===== config.mk =====
export PLATFORM = asap7
export DESIGN_NAME = mem_arbiter
export DESIGN_NICKNAME = d
export VERILOG_FILES = /design/src/rtl/mem_arbiter_pkg.sv /design/src/rtl/mem_arbiter.sv
export SDC_FILE = /design/constraint.sdc
export NUM_CORES = 1
export LEC_CHECK = 0
export CORE_MARGIN = 0.5
export CORE_UTILIZATION = 29
export CORNER = WC
export CTS_CLUSTER_DIAMETER = 30
export CTS_CLUSTER_SIZE = 24
export DETAILED_ROUTE_END_ITERATION = 12
export DONT_BUFFER_PORTS = 1
export SETUP_SLACK_MARGIN = 15.0
export SLEW_MARGIN = 25
export SYNTH_ARGS = -nofsm -noshare
export SYNTH_HDL_FRONTEND = slang
export SYNTH_SLANG_ARGS = --single-unit

===== constraint.sdc =====
# times in ps, capacitances in fF
create_clock -name clk -period 1170 [get_ports clk]
set_clock_uncertainty 20 [all_clocks]
set_input_delay 58.5 -clock clk [delete_from_list [all_inputs] [get_ports clk]]
set_output_delay 58.5 -clock clk [all_outputs]
set_load 1 [all_outputs]

===== src/rtl/mem_arbiter_pkg.sv =====
// Shared types, widths and arbitration helper for the two-master memory arbiter.
// Word and physical-address widths match the existing 36-bit word / 18-bit address machine.
package mem_arbiter_pkg;

    localparam int WORD_W     = 36;
    localparam int PADDR_W    = 18;
    localparam int PADDR_SIZE = 1 << PADDR_W;

    typedef logic [WORD_W-1:0]  word_t;
    typedef logic [PADDR_W-1:0] paddr_t;

    typedef enum logic [1:0] {
        MARB_IDLE   = 2'd0,
        MARB_GRANT  = 2'd1,
        MARB_RDATA  = 2'd2,
        MARB_LOCKED = 2'd3
    } marb_state_t;

    localparam logic PORT_A = 1'b0;
    localparam logic PORT_B = 1'b1;

    // Contested grants go to B under fixed priority, otherwise to whoever lost last time.
    function automatic logic pick_winner(input logic req_a, input logic req_b,
                                         input logic last_winner, input logic b_priority);
        if (req_a && !req_b) return PORT_A;
        if (req_b && !req_a) return PORT_B;
        if (b_priority)      return PORT_B;
        return ~last_winner;
    endfunction

endpackage


===== src/rtl/mem_arbiter.sv =====
// Two-master arbiter (A = CPU, B = DMA/IO) in front of single-ported main memory,
// with RMW bus lock and a no-response timeout that reports nxm to the owner.
module mem_arbiter
    import mem_arbiter_pkg::*;
#(
    parameter int TIMEOUT    = 255,
    parameter bit B_PRIORITY = 1'b0
) (
    input  logic   clk,
    input  logic   reset,
    input  paddr_t a_addr,
    input  word_t  a_wdata,
    input  logic   a_read,
    input  logic   a_write,
    input  logic   a_lock,
    output logic   a_ack,
    output word_t  a_rdata,
    output logic   a_rvalid,
    output logic   a_nxm,
    input  paddr_t b_addr,
    input  word_t  b_wdata,
    input  logic   b_read,
    input  logic   b_write,
    input  logic   b_lock,
    output logic   b_ack,
    output word_t  b_rdata,
    output logic   b_rvalid,
    output logic   b_nxm,
    output paddr_t mem_addr,
    output word_t  mem_write_data,
    output logic   mem_read,
    output logic   mem_write,
    input  word_t  mem_read_data,
    input  logic   read_ack,
    input  logic   write_ack,
    input  logic   nxm
);

    localparam logic [7:0] TMO_LAST = 8'(TIMEOUT - 1);

    marb_state_t state;
    logic        owner;
    logic        last_winner;
    logic [7:0]  tmo_cnt;
    logic        a_nxm_q;
    logic        b_nxm_q;

    logic   req_a;
    logic   req_b;
    logic   winner;
    logic   own_read;
    logic   own_write;
    logic   own_lock;
    paddr_t own_addr;
    word_t  own_wdata;
    logic   in_grant;
    logic   do_read;
    logic   do_write;
    logic   acked;
    logic   rd_phase;

    assign req_a  = a_read | a_write;
    assign req_b  = b_read | b_write;
    assign winner = pick_winner(req_a, req_b, last_winner, B_PRIORITY);

    assign own_read  = owner ? b_read  : a_read;
    assign own_write = owner ? b_write : a_write;
    assign own_lock  = owner ? b_lock  : a_lock;
    assign own_addr  = owner ? b_addr  : a_addr;
    assign own_wdata = owner ? b_wdata : a_wdata;

    // Read beats write when a master raises both, so the bus never sees both strobes.
    assign in_grant = (state == MARB_GRANT);
    assign do_read  = in_grant & own_read;
    assign do_write = in_grant & own_write & ~own_read;

    assign mem_read       = do_read;
    assign mem_write      = do_write;
    assign mem_addr       = in_grant ? own_addr : '0;
    assign mem_write_data = do_write ? own_wdata : '0;

    // An ack arriving together with nxm or during reset is dropped.
    assign acked = ((do_read & read_ack) | (do_write & write_ack)) & ~nxm & ~reset;
    assign a_ack = acked & (owner == PORT_A);
    assign b_ack = acked & (owner == PORT_B);

    assign rd_phase = (state == MARB_RDATA) & ~reset;
    assign a_rvalid = rd_phase & (owner == PORT_A);
    assign b_rvalid = rd_phase & (owner == PORT_B);
    assign a_rdata  = a_rvalid ? mem_read_data : '0;
    assign b_rdata  = b_rvalid ? mem_read_data : '0;

    assign a_nxm = a_nxm_q;
    assign b_nxm = b_nxm_q;

    always_ff @(posedge clk) begin
        if (reset) begin
            state       <= MARB_IDLE;
            owner       <= PORT_A;
            last_winner <= PORT_B;
            tmo_cnt     <= '0;
            a_nxm_q     <= 1'b0;
            b_nxm_q     <= 1'b0;
        end else begin
            a_nxm_q <= 1'b0;
            b_nxm_q <= 1'b0;
            unique case (state)
                MARB_IDLE: begin
                    if (req_a || req_b) begin
                        owner <= winner;
                        state <= MARB_GRANT;
                        if (req_a && req_b) last_winner <= winner;
                    end
                end
                MARB_GRANT: begin
                    if (nxm || (!acked && tmo_cnt == TMO_LAST)) begin
                        tmo_cnt <= '0;
                        state   <= MARB_IDLE;
                        if (owner == PORT_B) b_nxm_q <= 1'b1;
                        else                 a_nxm_q <= 1'b1;
                    end else if (acked) begin
                        tmo_cnt <= '0;
                        if (do_read)       state <= MARB_RDATA;
                        else if (own_lock) state <= MARB_LOCKED;
                        else               state <= MARB_IDLE;
                    end else begin
                        tmo_cnt <= tmo_cnt + 8'd1;
                    end
                end
                MARB_RDATA: begin
                    state <= own_lock ? MARB_LOCKED : MARB_IDLE;
                end
                MARB_LOCKED: begin
                    // Only the owner can leave this state; the other port simply waits.
                    if (own_read || own_write) state <= MARB_GRANT;
                    else if (!own_lock)        state <= MARB_IDLE;
                end
                default: state <= MARB_IDLE;
            endcase
        end
    end

endmodule

# == Yosys cells after proc, flatten, opt, wreduce, memory -nomap -nowiden ==
# Index checks and enable logic that the tools add are counted.
# totals
reg_bits,14
word_cells,79
in_bits,155
output_inout_bits,134
# op_classes
mux,28
add_sub_neg,1
reduce_logical,15
bitwise,22
n_eq_ne,7
# ops
op,n
two-way mux 36 bit,4
two-way mux 18 bit,2
two-way mux 8 bit,2
two-way mux 2 bit,7
AND 1 bit,12
two-way mux 1 bit,12
"adder 8 x 1 -> 8 bit, second input constant",1
"== test 8 bit, second input constant",1
one-hot mux 2 bit (4 select lines),1
NOT 1 bit,7
AND reduction 3 bit,2
"== test 2 bit, second input constant",2
logical AND 1 bit,4
zero test 1 bit,3
logical OR 1 bit,3
"inequality test 3 x 1 -> 1 bit, second input constant",1
"inequality test 3 bit, second input constant",1
bitwise OR 1 bit,3
OR reduction 3 bit,1
"== test 2 x 1 -> 1 bit, second input constant",1
zero test 2 bit,1
"inequality test 2 bit, second input constant",1
AND reduction 2 bit,1

# == Depth between registers and ports, before layout ==
# Gate-level depths: netlist of the first run.
# depth
word_depth,12
mapped_depth,8
depth_no_buf,6

# == Worst setup path before layout of the first run ==
# No wires, ideal clock.
# synth_path
path_type,flip-flop to flip-flop
from,register state[0]
to,register tmo_cnt[3]
period_less_slack_ps,437.1
arrival_ps,389.5
path_stages_with_launch,8
slack_ps,732.9
n_path_buf,2
required_time_ps,1122.4
setup_time_ps,27.6
cell_sequence,DFFHQNx1 INVx1 AND2x2 OA211x2 AND4x2 BUFx3 AO32x1 BUFx2
# synth_via
elab_chain_len,11
word_cells_on_any_way,14
classes_between,eq/ne: 1; mux: 2; bitwise: 8; reduce/logical: 3
# synth_rtl
element,line_no,rtl
start: declaration,mem_arbiter.sv:41,marb_state_t state;
start signal: assignment,mem_arbiter.sv:131,state <= own_lock ? MARB_LOCKED : MARB_IDLE;
== test 2 x 1 -> 1 bit *,"mem_arbiter.sv:73, mem_arbiter.sv:107",
AND 1 bit (2 in a row),mem_arbiter.sv:75,assign do_write = in_grant & own_write & ~own_read;
AND 1 bit,mem_arbiter.sv:83,assign acked = ((do_read & read_ack) | (do_write & write_ack)) & ~nxm & ~reset;
bitwise OR 1 bit,mem_arbiter.sv:83,
AND 1 bit (2 in a row),mem_arbiter.sv:83,
zero test 1 bit,mem_arbiter.sv:116,if (nxm || (!acked && tmo_cnt == TMO_LAST)) begin
logical AND 1 bit,mem_arbiter.sv:116,
logical OR 1 bit,mem_arbiter.sv:116,
two-way mux 8 bit,mem_arbiter.sv:116,
end signal: assignment,mem_arbiter.sv:127,tmo_cnt <= tmo_cnt + 8'd1;
end: declaration,mem_arbiter.sv:44,logic [7:0] tmo_cnt;
# Mark *: on every way between the ends. The rest lies on a longest branch, timed or not.
# A chain may end at the register's enable or synchronous reset.

# == Worst setup path after layout of the first run ==
# layout_path
from,register state[0]
to,output port mem_write_data[15]
# layout_via
elab_chain_len,4
# layout_rtl
element,line_no,rtl
== test 2 x 1 -> 1 bit,mem_arbiter.sv:73,assign in_grant = (state == MARB_GRANT);
AND 1 bit (2 in a row),mem_arbiter.sv:75,
two-way mux 36 bit,mem_arbiter.sv:80,assign mem_write_data = do_write ? own_wdata : '0;
end: declaration,mem_arbiter.sv:30,"output word_t mem_write_data,"
# No other way between the ends.

==> impl_metrics.csv, run 1 <==
group,metric,value,unit
cts,cts_tree,"built",
sta,tns,0,ps
critical_path,crit_type,"register to primary output",
yosys,synthAdderAreaFrac,0,
layout,drive_gt1_frac,0.605,
yosys,synth_nets,536,
cts,htreeDepth,1,
cts,clkTransAtPathRegs,29,ps
sta,finalCriticalPeriod,598,ps
yosys,synthDominantCellAreaShare,0.456,
routing,wl_m3,395,µm
yosys,synth_compound_area_frac,0.223,
pwr,power.density,1310,nW/µm²
sta,fin_crit_sh,0.511,
placement,dp_hpwl,860,µm
floorplanning,start_util,0.294,
routing,wl_per_cell,2.28,µm
cts,cts_num_sinks,14,
global_routing,grt_first_pass_wirelength,1500,µm
sta,slew_headroom,0.399,
yosys,ys_async_sr_fraction,0,
sta,worst_pin_slew,192,ps
yosys,synthTopCellsByArea,"AND2x2 46%, AO21x1 16%, DFFHQNx1 11%",
yosys,synth_top_flop_cell,"DFFHQNx1",
yosys,synth_seq_cells,14,
critical_path,critical_path.most_common_cell,"AND2x2",
floorplanning,pin_count,289,
cts,cts-root-buf,"BUFx4",
routing,routed_wl,1020,µm
cts,clk_latency,72,ps
routing,dr.pass1.iters,3,
layout,fin_area,37.7,µm²
critical_path,cp-start-kind,"register",
pwr,design_power_total,49.2,µW
yosys,yosysSeqAreaShare,0.113,
yosys,yosys_warnings,1,
critical_path,crit_arrival,520,ps
sta,rsz0062_at_grt,"false",
hold_path,hp-class,"primary input to register",
yosys,synth_xor_area_frac,0.00445,
cts,cts_buffers,3,
yosys,netlist_area,36.0,µm²
critical_path,cp_slowest_stage_delay,104,ps
critical_path,path_buf_inv,2,
critical_path,path_cells,"INVx1 -> AND2x2 -> AND3x1 -> BUFx2 -> AND2x2",
global_routing,globalRoute.totalOverflow,0,
layout,multi_input_area,29.0,µm²
routing,wl_m4,205,µm
layout,synthToLayoutAreaGrowth,4.65,%
layout,seq_area,4.10,µm²
sta,clock.fmax,1670,MHz
yosys,synth_simple_gate_area_frac,0.576,
routing,vias,3241,
routing,drc_errors,0,
global_routing,grt_pass1_vias,3107,
layout,finalNetCount,521,
placement,portBuffers,0,
placement,place_area,36.6,µm²
sta,setup_viol,0,
run_status,status,"complete, no violations",
pwr,p_leak,0.569,µW
yosys,syn-instance-count,381,
layout,diodes,0,
layout,final_core_util,0.308,
critical_path,endpoint_kind,"primary output",
critical_path,cp.required,1092,ps
critical_path,slowest_stage,"DFFHQNx1",
floorplanning,core_area,123,µm²
cts,postCtsSetupBuffers,0,
placement,gp_congestion,0.604,
floorplanning,rows,41,
sta,slew_violations,0,
pwr,peakVddDrop,0.548,mV
global_routing,grt_use_total,0.0764,
routing,drt-m2-wl,269,µm
floorplanning,dieArea,148,µm²
critical_path,critical-path-top-delay-family,"simple AND/OR/NAND/NOR gates",
global_routing,grt_start_max_net_pins,63,
routing,drtIter0Drc,53,
yosys,avgSynthCellArea,0.0946,µm²
yosys,yosys.area.top_type,"AND2x2",
yosys,synth_cell_types,28,
job,cap_violations,0,
sta,hold_violations,0,
cts,clockBufferDepth,2,
routing,viasPerCell,7.25,
floorplanning,fp.dieW,12.1,µm
floorplanning,dieHeight,12.1,µm
critical_path,crit_path_max_fanout,37,
layout,fillers,576,
yosys,synth_comb_area_leader,"simple AND/OR/NAND/NOR gates",
routing,ant_nets,0,
==> worst min-delay path, stage by stage <==
cell     delay, ps
BUFx2           29
AOI21x1         14
BUFx2           28
==> cells in the mapped netlist, drive strengths merged, types with 2 or more instances <==
cell,instances
AND2,189
AO21,70
BUF,28
INV,19
DFFHQN,14
AND3,10
NOR2,10
AND4,5
OA211,5
OR3,5
NAND2,4
OA21,4
OR2,4
AO221,2
AOI21,2
NAND3,2
OAI21,2
OR4,2
==> cells by family after synthesis <==
logic type	Yosys count
buffers and inverters	47
AND/OR/NAND/NOR	233
XOR/XNOR	1
AO/OA/AOI/OAI	86
flip-flops	14
==> power by group <==
part	internal (µW)	switching (µW)	total (µW)
sequential	12.1	0.698	12.8
clock	4.82	3.84	8.66
combinational	15.3	11.9	27.7
==> timing repair <==
action	in CTS	in global routing
hold buffers	2	0
hold endpoints to repair	6	0
resized for setup	0	0
==> flip-flops by register name (all words and copies together), names as in the netlist <==
name	cells
tmo_cnt	8
state	2
a_nxm	1
b_nxm	1
last_winner	1
owner	1
==> through the flow <==
step / worst slack (ps) / hold WS, ps / cells
after floorplan: 733 / 29.8 / 381
after global placement: 598 / 32.7 / 439
after detailed placement: 591 / 32.3 / 439
after CTS: 529 / 14.3 / 445
after global routing: 548 / 15.8 / 447
final: 572 / 14.2 / 447
==> layout by cell type, fill, tap and decap left out, types with 4 or more instances in the layout <==
cell      count
OR2x2         4
NOR2x1       10
AND2x2      188
INVx1        18
AO21x1       67
BUFx2         5
AND3x1       10
OA211x2       5
DFFHQNx1     13
OA21x2        4
AND4x1        4
OR3x1         5
NAND2x1       4
==> final timing paths <==
| kind | end | startpoint | depth (start not counted) | slack, ps |
|---|---|---|---|---|
| max | mem_write_data[15] | state[0]$_SDFFE_PP0P_ | 5 | 572 |
| min | owner$_SDFFE_PP0P_ | reset | 3 | 14 |
| max reg2reg | tmo_cnt[5]$_SDFFE_PP0P_ | state[0]$_SDFFE_PP0P_ | 6 | 668 |
| min reg2reg | last_winner$_SDFFE_PP1P_ | last_winner$_SDFFE_PP1P_ | 2 | 85 |
==> layout make-up <==
type,count,share of cell area
Multi-Input combinational cell,320,0.768
Sequential cell,14,0.109
Tap cell,82,0.0634
Timing Repair Buffer,8,0.0259
Inverter,19,0.0228
Clock buffer,4,0.0112
==> layer usage <==
| metal | track usage | vias to the layer above | part of all wire |
|---|---|---|---|
| M5 | 0.0461 | 10 | 0.12 |
| M4 | 0.0592 | 184 | 0.20 |
| M7 | 0 | - | 0 |
| M2 | 0.131 | 1466 | 0.26 |
| M1 | - | 1197 | - |
| M3 | 0.135 | 376 | 0.39 |
| M6 | 0.0191 | 8 | 0.024 |
Power figures use the tool's default switching activity.
==> run 2, diff against run 1 <==
ABC_AREA = 1   (was default)
clock period = 520 ps   (was 1170 ps; I/O delays follow)
==> impl_metrics.csv, run 2 <==
group,metric,value,unit
run_status,status,"complete, no violations",
placement,portBuffers,0,
cts,cts_num_sinks,14,
cts,clkTransAtPathRegs,29,ps
sta,setup_viol,0,
layout,synthToLayoutAreaGrowth,5.58,%
floorplanning,dieHeight,12.4,µm
sta,hold_ws,0.956,ps
floorplanning,start_util,0.293,
yosys,yosys.area.top_type,"AND2x2",
floorplanning,pin_count,289,
yosys,yosys_warnings,1,
routing,drt-m2-wl,330,µm
pwr,p_leak,0.552,µW
cts,htreeDepth,1,
placement,dp_hpwl,925,µm
routing,vias,3497,
layout,largest_register,"tmo_cnt",
global_routing,grt_first_pass_wirelength,1560,µm
sta,hold_violations,0,
critical_path,crit_type,"register to primary output",
sta,finalCriticalPeriod,493,ps
yosys,avgSynthCellArea,0.0967,µm²
critical_path,crit_arrival,447,ps
critical_path,rr_startpoint,"owner$_SDFFE_PP0P_",
hold_path,worstHoldPathCells,4,
critical_path,startpoint,"owner$_SDFFE_PP0P_",
layout,final_core_util,0.309,
global_routing,globalRoute.totalOverflow,0,
layout,finalNetCount,537,
global_routing,grt_pass1_vias,3276,
cts,cts-root-buf,"BUFx4",
cts,cts_buffers,3,
sta,tns,0,ps
routing,routed_wl,1140,µm
routing,wl_m3,487,µm
yosys,yosysSeqAreaShare,0.108,
placement,gp_congestion,0.552,
floorplanning,rows,42,
sta,slew_headroom,0.585,
layout,largest_register_ffs,8,
yosys,synth_most_common_cell,"AND2x2",
pwr,peakVddDrop,0.745,mV
routing,dr.pass1.iters,3,
critical_path,reg2reg_depth,10,
layout,diodes,0,
yosys,synth_cell_types,24,
layout,drive_gt1_frac,0.504,
global_routing,grt_start_max_net_pins,46,
cts,clk_latency,71,ps
yosys,syn-instance-count,389,
sta,fin_crit_sh,0.949,
routing,viasPerCell,7.52,
cts,cts_tree,"built",
routing,ant_nets,0,
routing,drc_errors,0,
job,cap_violations,0,
routing,wl_m4,169,µm
yosys,synthTopCellsByArea,"AND2x2 26%, DFFHQNx1 11%, OA21x2 11%",
layout,layout_common_cells,"113 x AND2x2, 42 x AO21x1, 40 x OA21x2",
routing,wl_per_cell,2.46,µm
critical_path,cp.required,474,ps
yosys,synth_top_flop_cell,"DFFHQNx1",
hold_path,hp-class,"primary input to register",
hold_path,worstHoldStart,"a_read",
floorplanning,fp.dieW,12.4,µm
routing,drtIter0Drc,76,
global_routing,grt_use_total,0.0791,
layout,reg_top3,"tmo_cnt: 8 flops, state: 2 flops",
floorplanning,core_area,129,µm²
yosys,netlist_top_cells_count,"113 x AND2x2, 42 x AO21x1, 40 x OA21x2",
critical_path,endpoint_kind,"primary output",
sta,rsz0062_at_grt,"false",
yosys,synthDominantCellAreaShare,0.263,
sta,clock.fmax,2030,MHz
yosys,synth_nets,544,
yosys,ys_async_sr_fraction,0,
yosys,synth_seq_cells,14,
pwr,power.density,3280,nW/µm²
floorplanning,dieArea,154,µm²
yosys,netlist_area,37.6,µm²
critical_path,crit_path_max_fanout,36,
sta,worst_pin_slew,133,ps
cts,clockBufferDepth,2,
sta,slew_violations,0,
layout,final_common_cell,"AND2x2",
critical_path,cp-start-kind,"register",
[run 2: cell count changes after synthesis, moves of 12 or more]
cell,before,now
AND3x1,10,39
NAND2x1,4,26
OA21x2,4,40
AO21x1,67,42
AOI21x1,2,14
AND2x2,188,113
[run 2: final timing paths]
kind / end / slack (ps)
max: mem_write_data[7] / 27
min reg2reg: last_winner$_SDFFE_PP1P_ / 84
max reg2reg: tmo_cnt[1]$_SDFFE_PP0P_ / 42
min: last_winner$_SDFFE_PP1P_ / 1
[run 2: final cells by class]
type	count	area [µm²]
fill	613	88.9
multi-input combinational	318	29.8
sequential	14	4.11
tap	84	2.45
timing repair buffer	17	1.49
inverter	27	1.36
clock buffer	4	0.423
timing repair inverter	1	0.0875
[run 2: worst max-delay path, stage by stage (launching register included)]
cell,delay [ps]
DFFHQNx3,142
NAND2x1,48
AND2x2,51
BUFx4f,64
AND3x1,60
[run 2: through the flow]
stage | total power (µW) | worst slack [ps] | std cells | cell area [µm²]
global placement | 108 | 55.3 | 453 | 38.5
detailed placement | 109 | 51.4 | 453 | 38.5
global route | 135 | 14.7 | 465 | 39.7
CTS | 129 | 16.1 | 463 | 39.5
floorplan | 105 | 99.5 | 389 | 37.6
finish | 130 | 26.6 | 465 | 39.7
[run 2: power breakdown]
part,internal (µW),switching (µW)
combinational,38.4,41.0
sequential,27.7,2.80
clock,10.8,8.96
total,77.0,52.8
[run 2: repair_timing]
| item | in CTS | in global routing |
|---|---|---|
| gates cloned | 0 | 1 |
| setup endpoints to repair | 72 | 72 |
| hold buffers | 6 | 0 |
| gates resized for setup | 8 | 6 |
| setup buffers | 0 | 1 |
| hold endpoints to repair | 13 | 0 |
[run 2: kinds of logic after synthesis]
group           share of synthesized area
flops                               0.108
compound gates                      0.290
simple gates                        0.494
buf+inv                            0.0992
xor+xnor                          0.00852
[run 2: layer usage]
layer / up-vias / GRT usage
M1: 1253 / -
M2: 1615 / 0.137
M3: 433 / 0.160
M4: 192 / 0.0395
M5: 4 / 0.0527
M6: 0 / 0
M7: - / 0
==> run 3, diff against run 2 <==
ABC_AREA = default   (was 1)
CORE_MARGIN = default   (was 0.5)
==> impl_metrics.csv, run 3 (synthesized netlist as in run 1, its figures left out) <==
group,metric,value,unit
pwr,power.density,2900,nW/µm²
routing,drc_errors,0,
global_routing,grt_pass1_vias,3050,
layout,largest_register_ffs,8,
cts,cts_tree,"built",
layout,final_common_cell,"AND2x2",
critical_path,cp.required,474,ps
sta,rsz0062_at_grt,"false",
critical_path,crit_path_max_fanout,24,
routing,drtIter0Drc,99,
routing,ant_nets,0,
global_routing,grt_use_total,0.0777,
cts,clkTransAtPathRegs,28,ps
sta,slew_violations,0,
layout,reg_top3,"tmo_cnt: 8 flops, state: 2 flops",
sta,hold_violations,0,
routing,wl_m4,245,µm
floorplanning,start_util,0.301,
placement,place_area,37.2,µm²
layout,layout_common_cells,"188 x AND2x2, 67 x AO21x1, 18 x INVx1",
layout,fin_area,37.9,µm²
hold_path,hp-class,"primary input to register",
layout,final_core_util,0.317,
placement,gp_congestion,0.555,
sta,hold_ws,3.27,ps
placement,portBuffers,0,
floorplanning,rows,40,
layout,diodes,0,
floorplanning,dieHeight,13.1,µm
sta,tns,0,ps
global_routing,globalRoute.totalOverflow,0,
cts,clockBufferDepth,2,
critical_path,endpoint_kind,"primary output",
sta,finalCriticalPeriod,492,ps
sta,setup_viol,0,
critical_path,crit_arrival,446,ps
floorplanning,dieArea,173,µm²
run_status,status,"complete, no violations",
routing,drt-m2-wl,359,µm
routing,viasPerCell,7.40,
job,cap_violations,0,
cts,cts-root-buf,"BUFx4",
floorplanning,fp.dieW,13.1,µm
global_routing,grt_start_max_net_pins,57,
sta,fin_crit_sh,0.946,
routing,wl_m3,433,µm
routing,dr.pass1.iters,3,
routing,wl_per_cell,2.68,µm
placement,dp_hpwl,1050,µm
routing,vias,3328,
floorplanning,pin_count,289,
layout,fillers,593,
cts,cts_num_sinks,14,
layout,synthToLayoutAreaGrowth,5.30,%
layout,largest_register,"tmo_cnt",
layout,finalNetCount,526,
sta,slew_headroom,0.388,
critical_path,crit_type,"register to primary output",
pwr,p_leak,0.569,µW
sta,worst_pin_slew,196,ps
floorplanning,core_area,120,µm²
cts,clk_latency,71,ps
pwr,peakVddDrop,1.13,mV
cts,htreeDepth,1,
cts,cts_buffers,3,
layout,drive_gt1_frac,0.611,
critical_path,cp-start-kind,"register",
sta,clock.fmax,2030,MHz
routing,routed_wl,1210,µm
global_routing,grt_first_pass_wirelength,1740,µm
==> run 3: changes by cell type in the layout (fill, tap and decap cells not counted), moves of 5 or more <==
cell	delta
NAND2x1	-22
AND2x2	+75
OA21x2	-36
AO21x1	+25
OAI21x1	-10
AOI21x1	-12
BUFx2	-5
AND3x1	-29
==> run 3: worst max-delay path, stage by stage (launching register included) <==
cell and delay, ps:
DFFHQNx2 121, BUFx4f 55, BUFx6f 42, BUFx10 45
AND2x2 37, AO21x1 33, AND2x2 33
==> run 3: per-layer routing <==
metal | vias to the layer above | track usage | part of all wire
M7 | - | 0 | 0
M6 | 0 | 0 | 0
M5 | 0 | 0.0573 | 0.14
M4 | 176 | 0.0685 | 0.20
M3 | 387 | 0.120 | 0.36
M2 | 1558 | 0.146 | 0.30
M1 | 1207 | - | -
==> run 3: metrics by stage <==
step / total power [µW] / instances / setup WS [ps]
6_report: 110 / 450 / 28.1
4_1_cts: 110 / 449 / 20.9
3_3_place_gp: 89.4 / 440 / 54.0
2_1_floorplan: 87.2 / 381 / 82.9
5_1_grt: 114 / 450 / 19.6
3_5_place_dp: 91.0 / 442 / 46.4
==> run 3: worst paths after layout <==
path / start / depth (start not counted) / slack [ps] / endpoint
max: owner$_SDFFE_PP0P_ / 6 / 28 / mem_write_data[35]
min reg2reg: last_winner$_SDFFE_PP1P_ / 2 / 85 / last_winner$_SDFFE_PP1P_
min: nxm / 4 / 3 / b_nxm$_SDFF_PP0_
max reg2reg: owner$_SDFFE_PP0P_ / 6 / 43 / tmo_cnt[5]$_SDFFE_PP0P_
==> run 3: power breakdown <==
group          internal [µW]  switching, µW  total [µW]
Sequential              27.2           1.56        28.8
Combinational           34.4           27.0        62.0
Clock                   10.8           8.38        19.2
==> run 3: repair_timing <==
action                                  in CTS  in global routing
setup buffers                                0                  1
hold buffers                                 3                  0
hold endpoints to repair                     7                  0
endpoints found under the setup margin      24                 38
gates resized for setup                      1                  2
==> run 3: cell type report <==
| class | count | area [µm²] | share of cell area |
|---|---|---|---|
| clock buffer | 4 | 0.423 | 0.0111 |
| inverter | 19 | 0.860 | 0.0227 |
| multi-input combinational | 320 | 29.0 | 0.763 |
| sequential | 14 | 4.10 | 0.108 |
| tap | 80 | 2.33 | 0.0615 |
| timing repair buffer | 13 | 1.27 | 0.0334 |
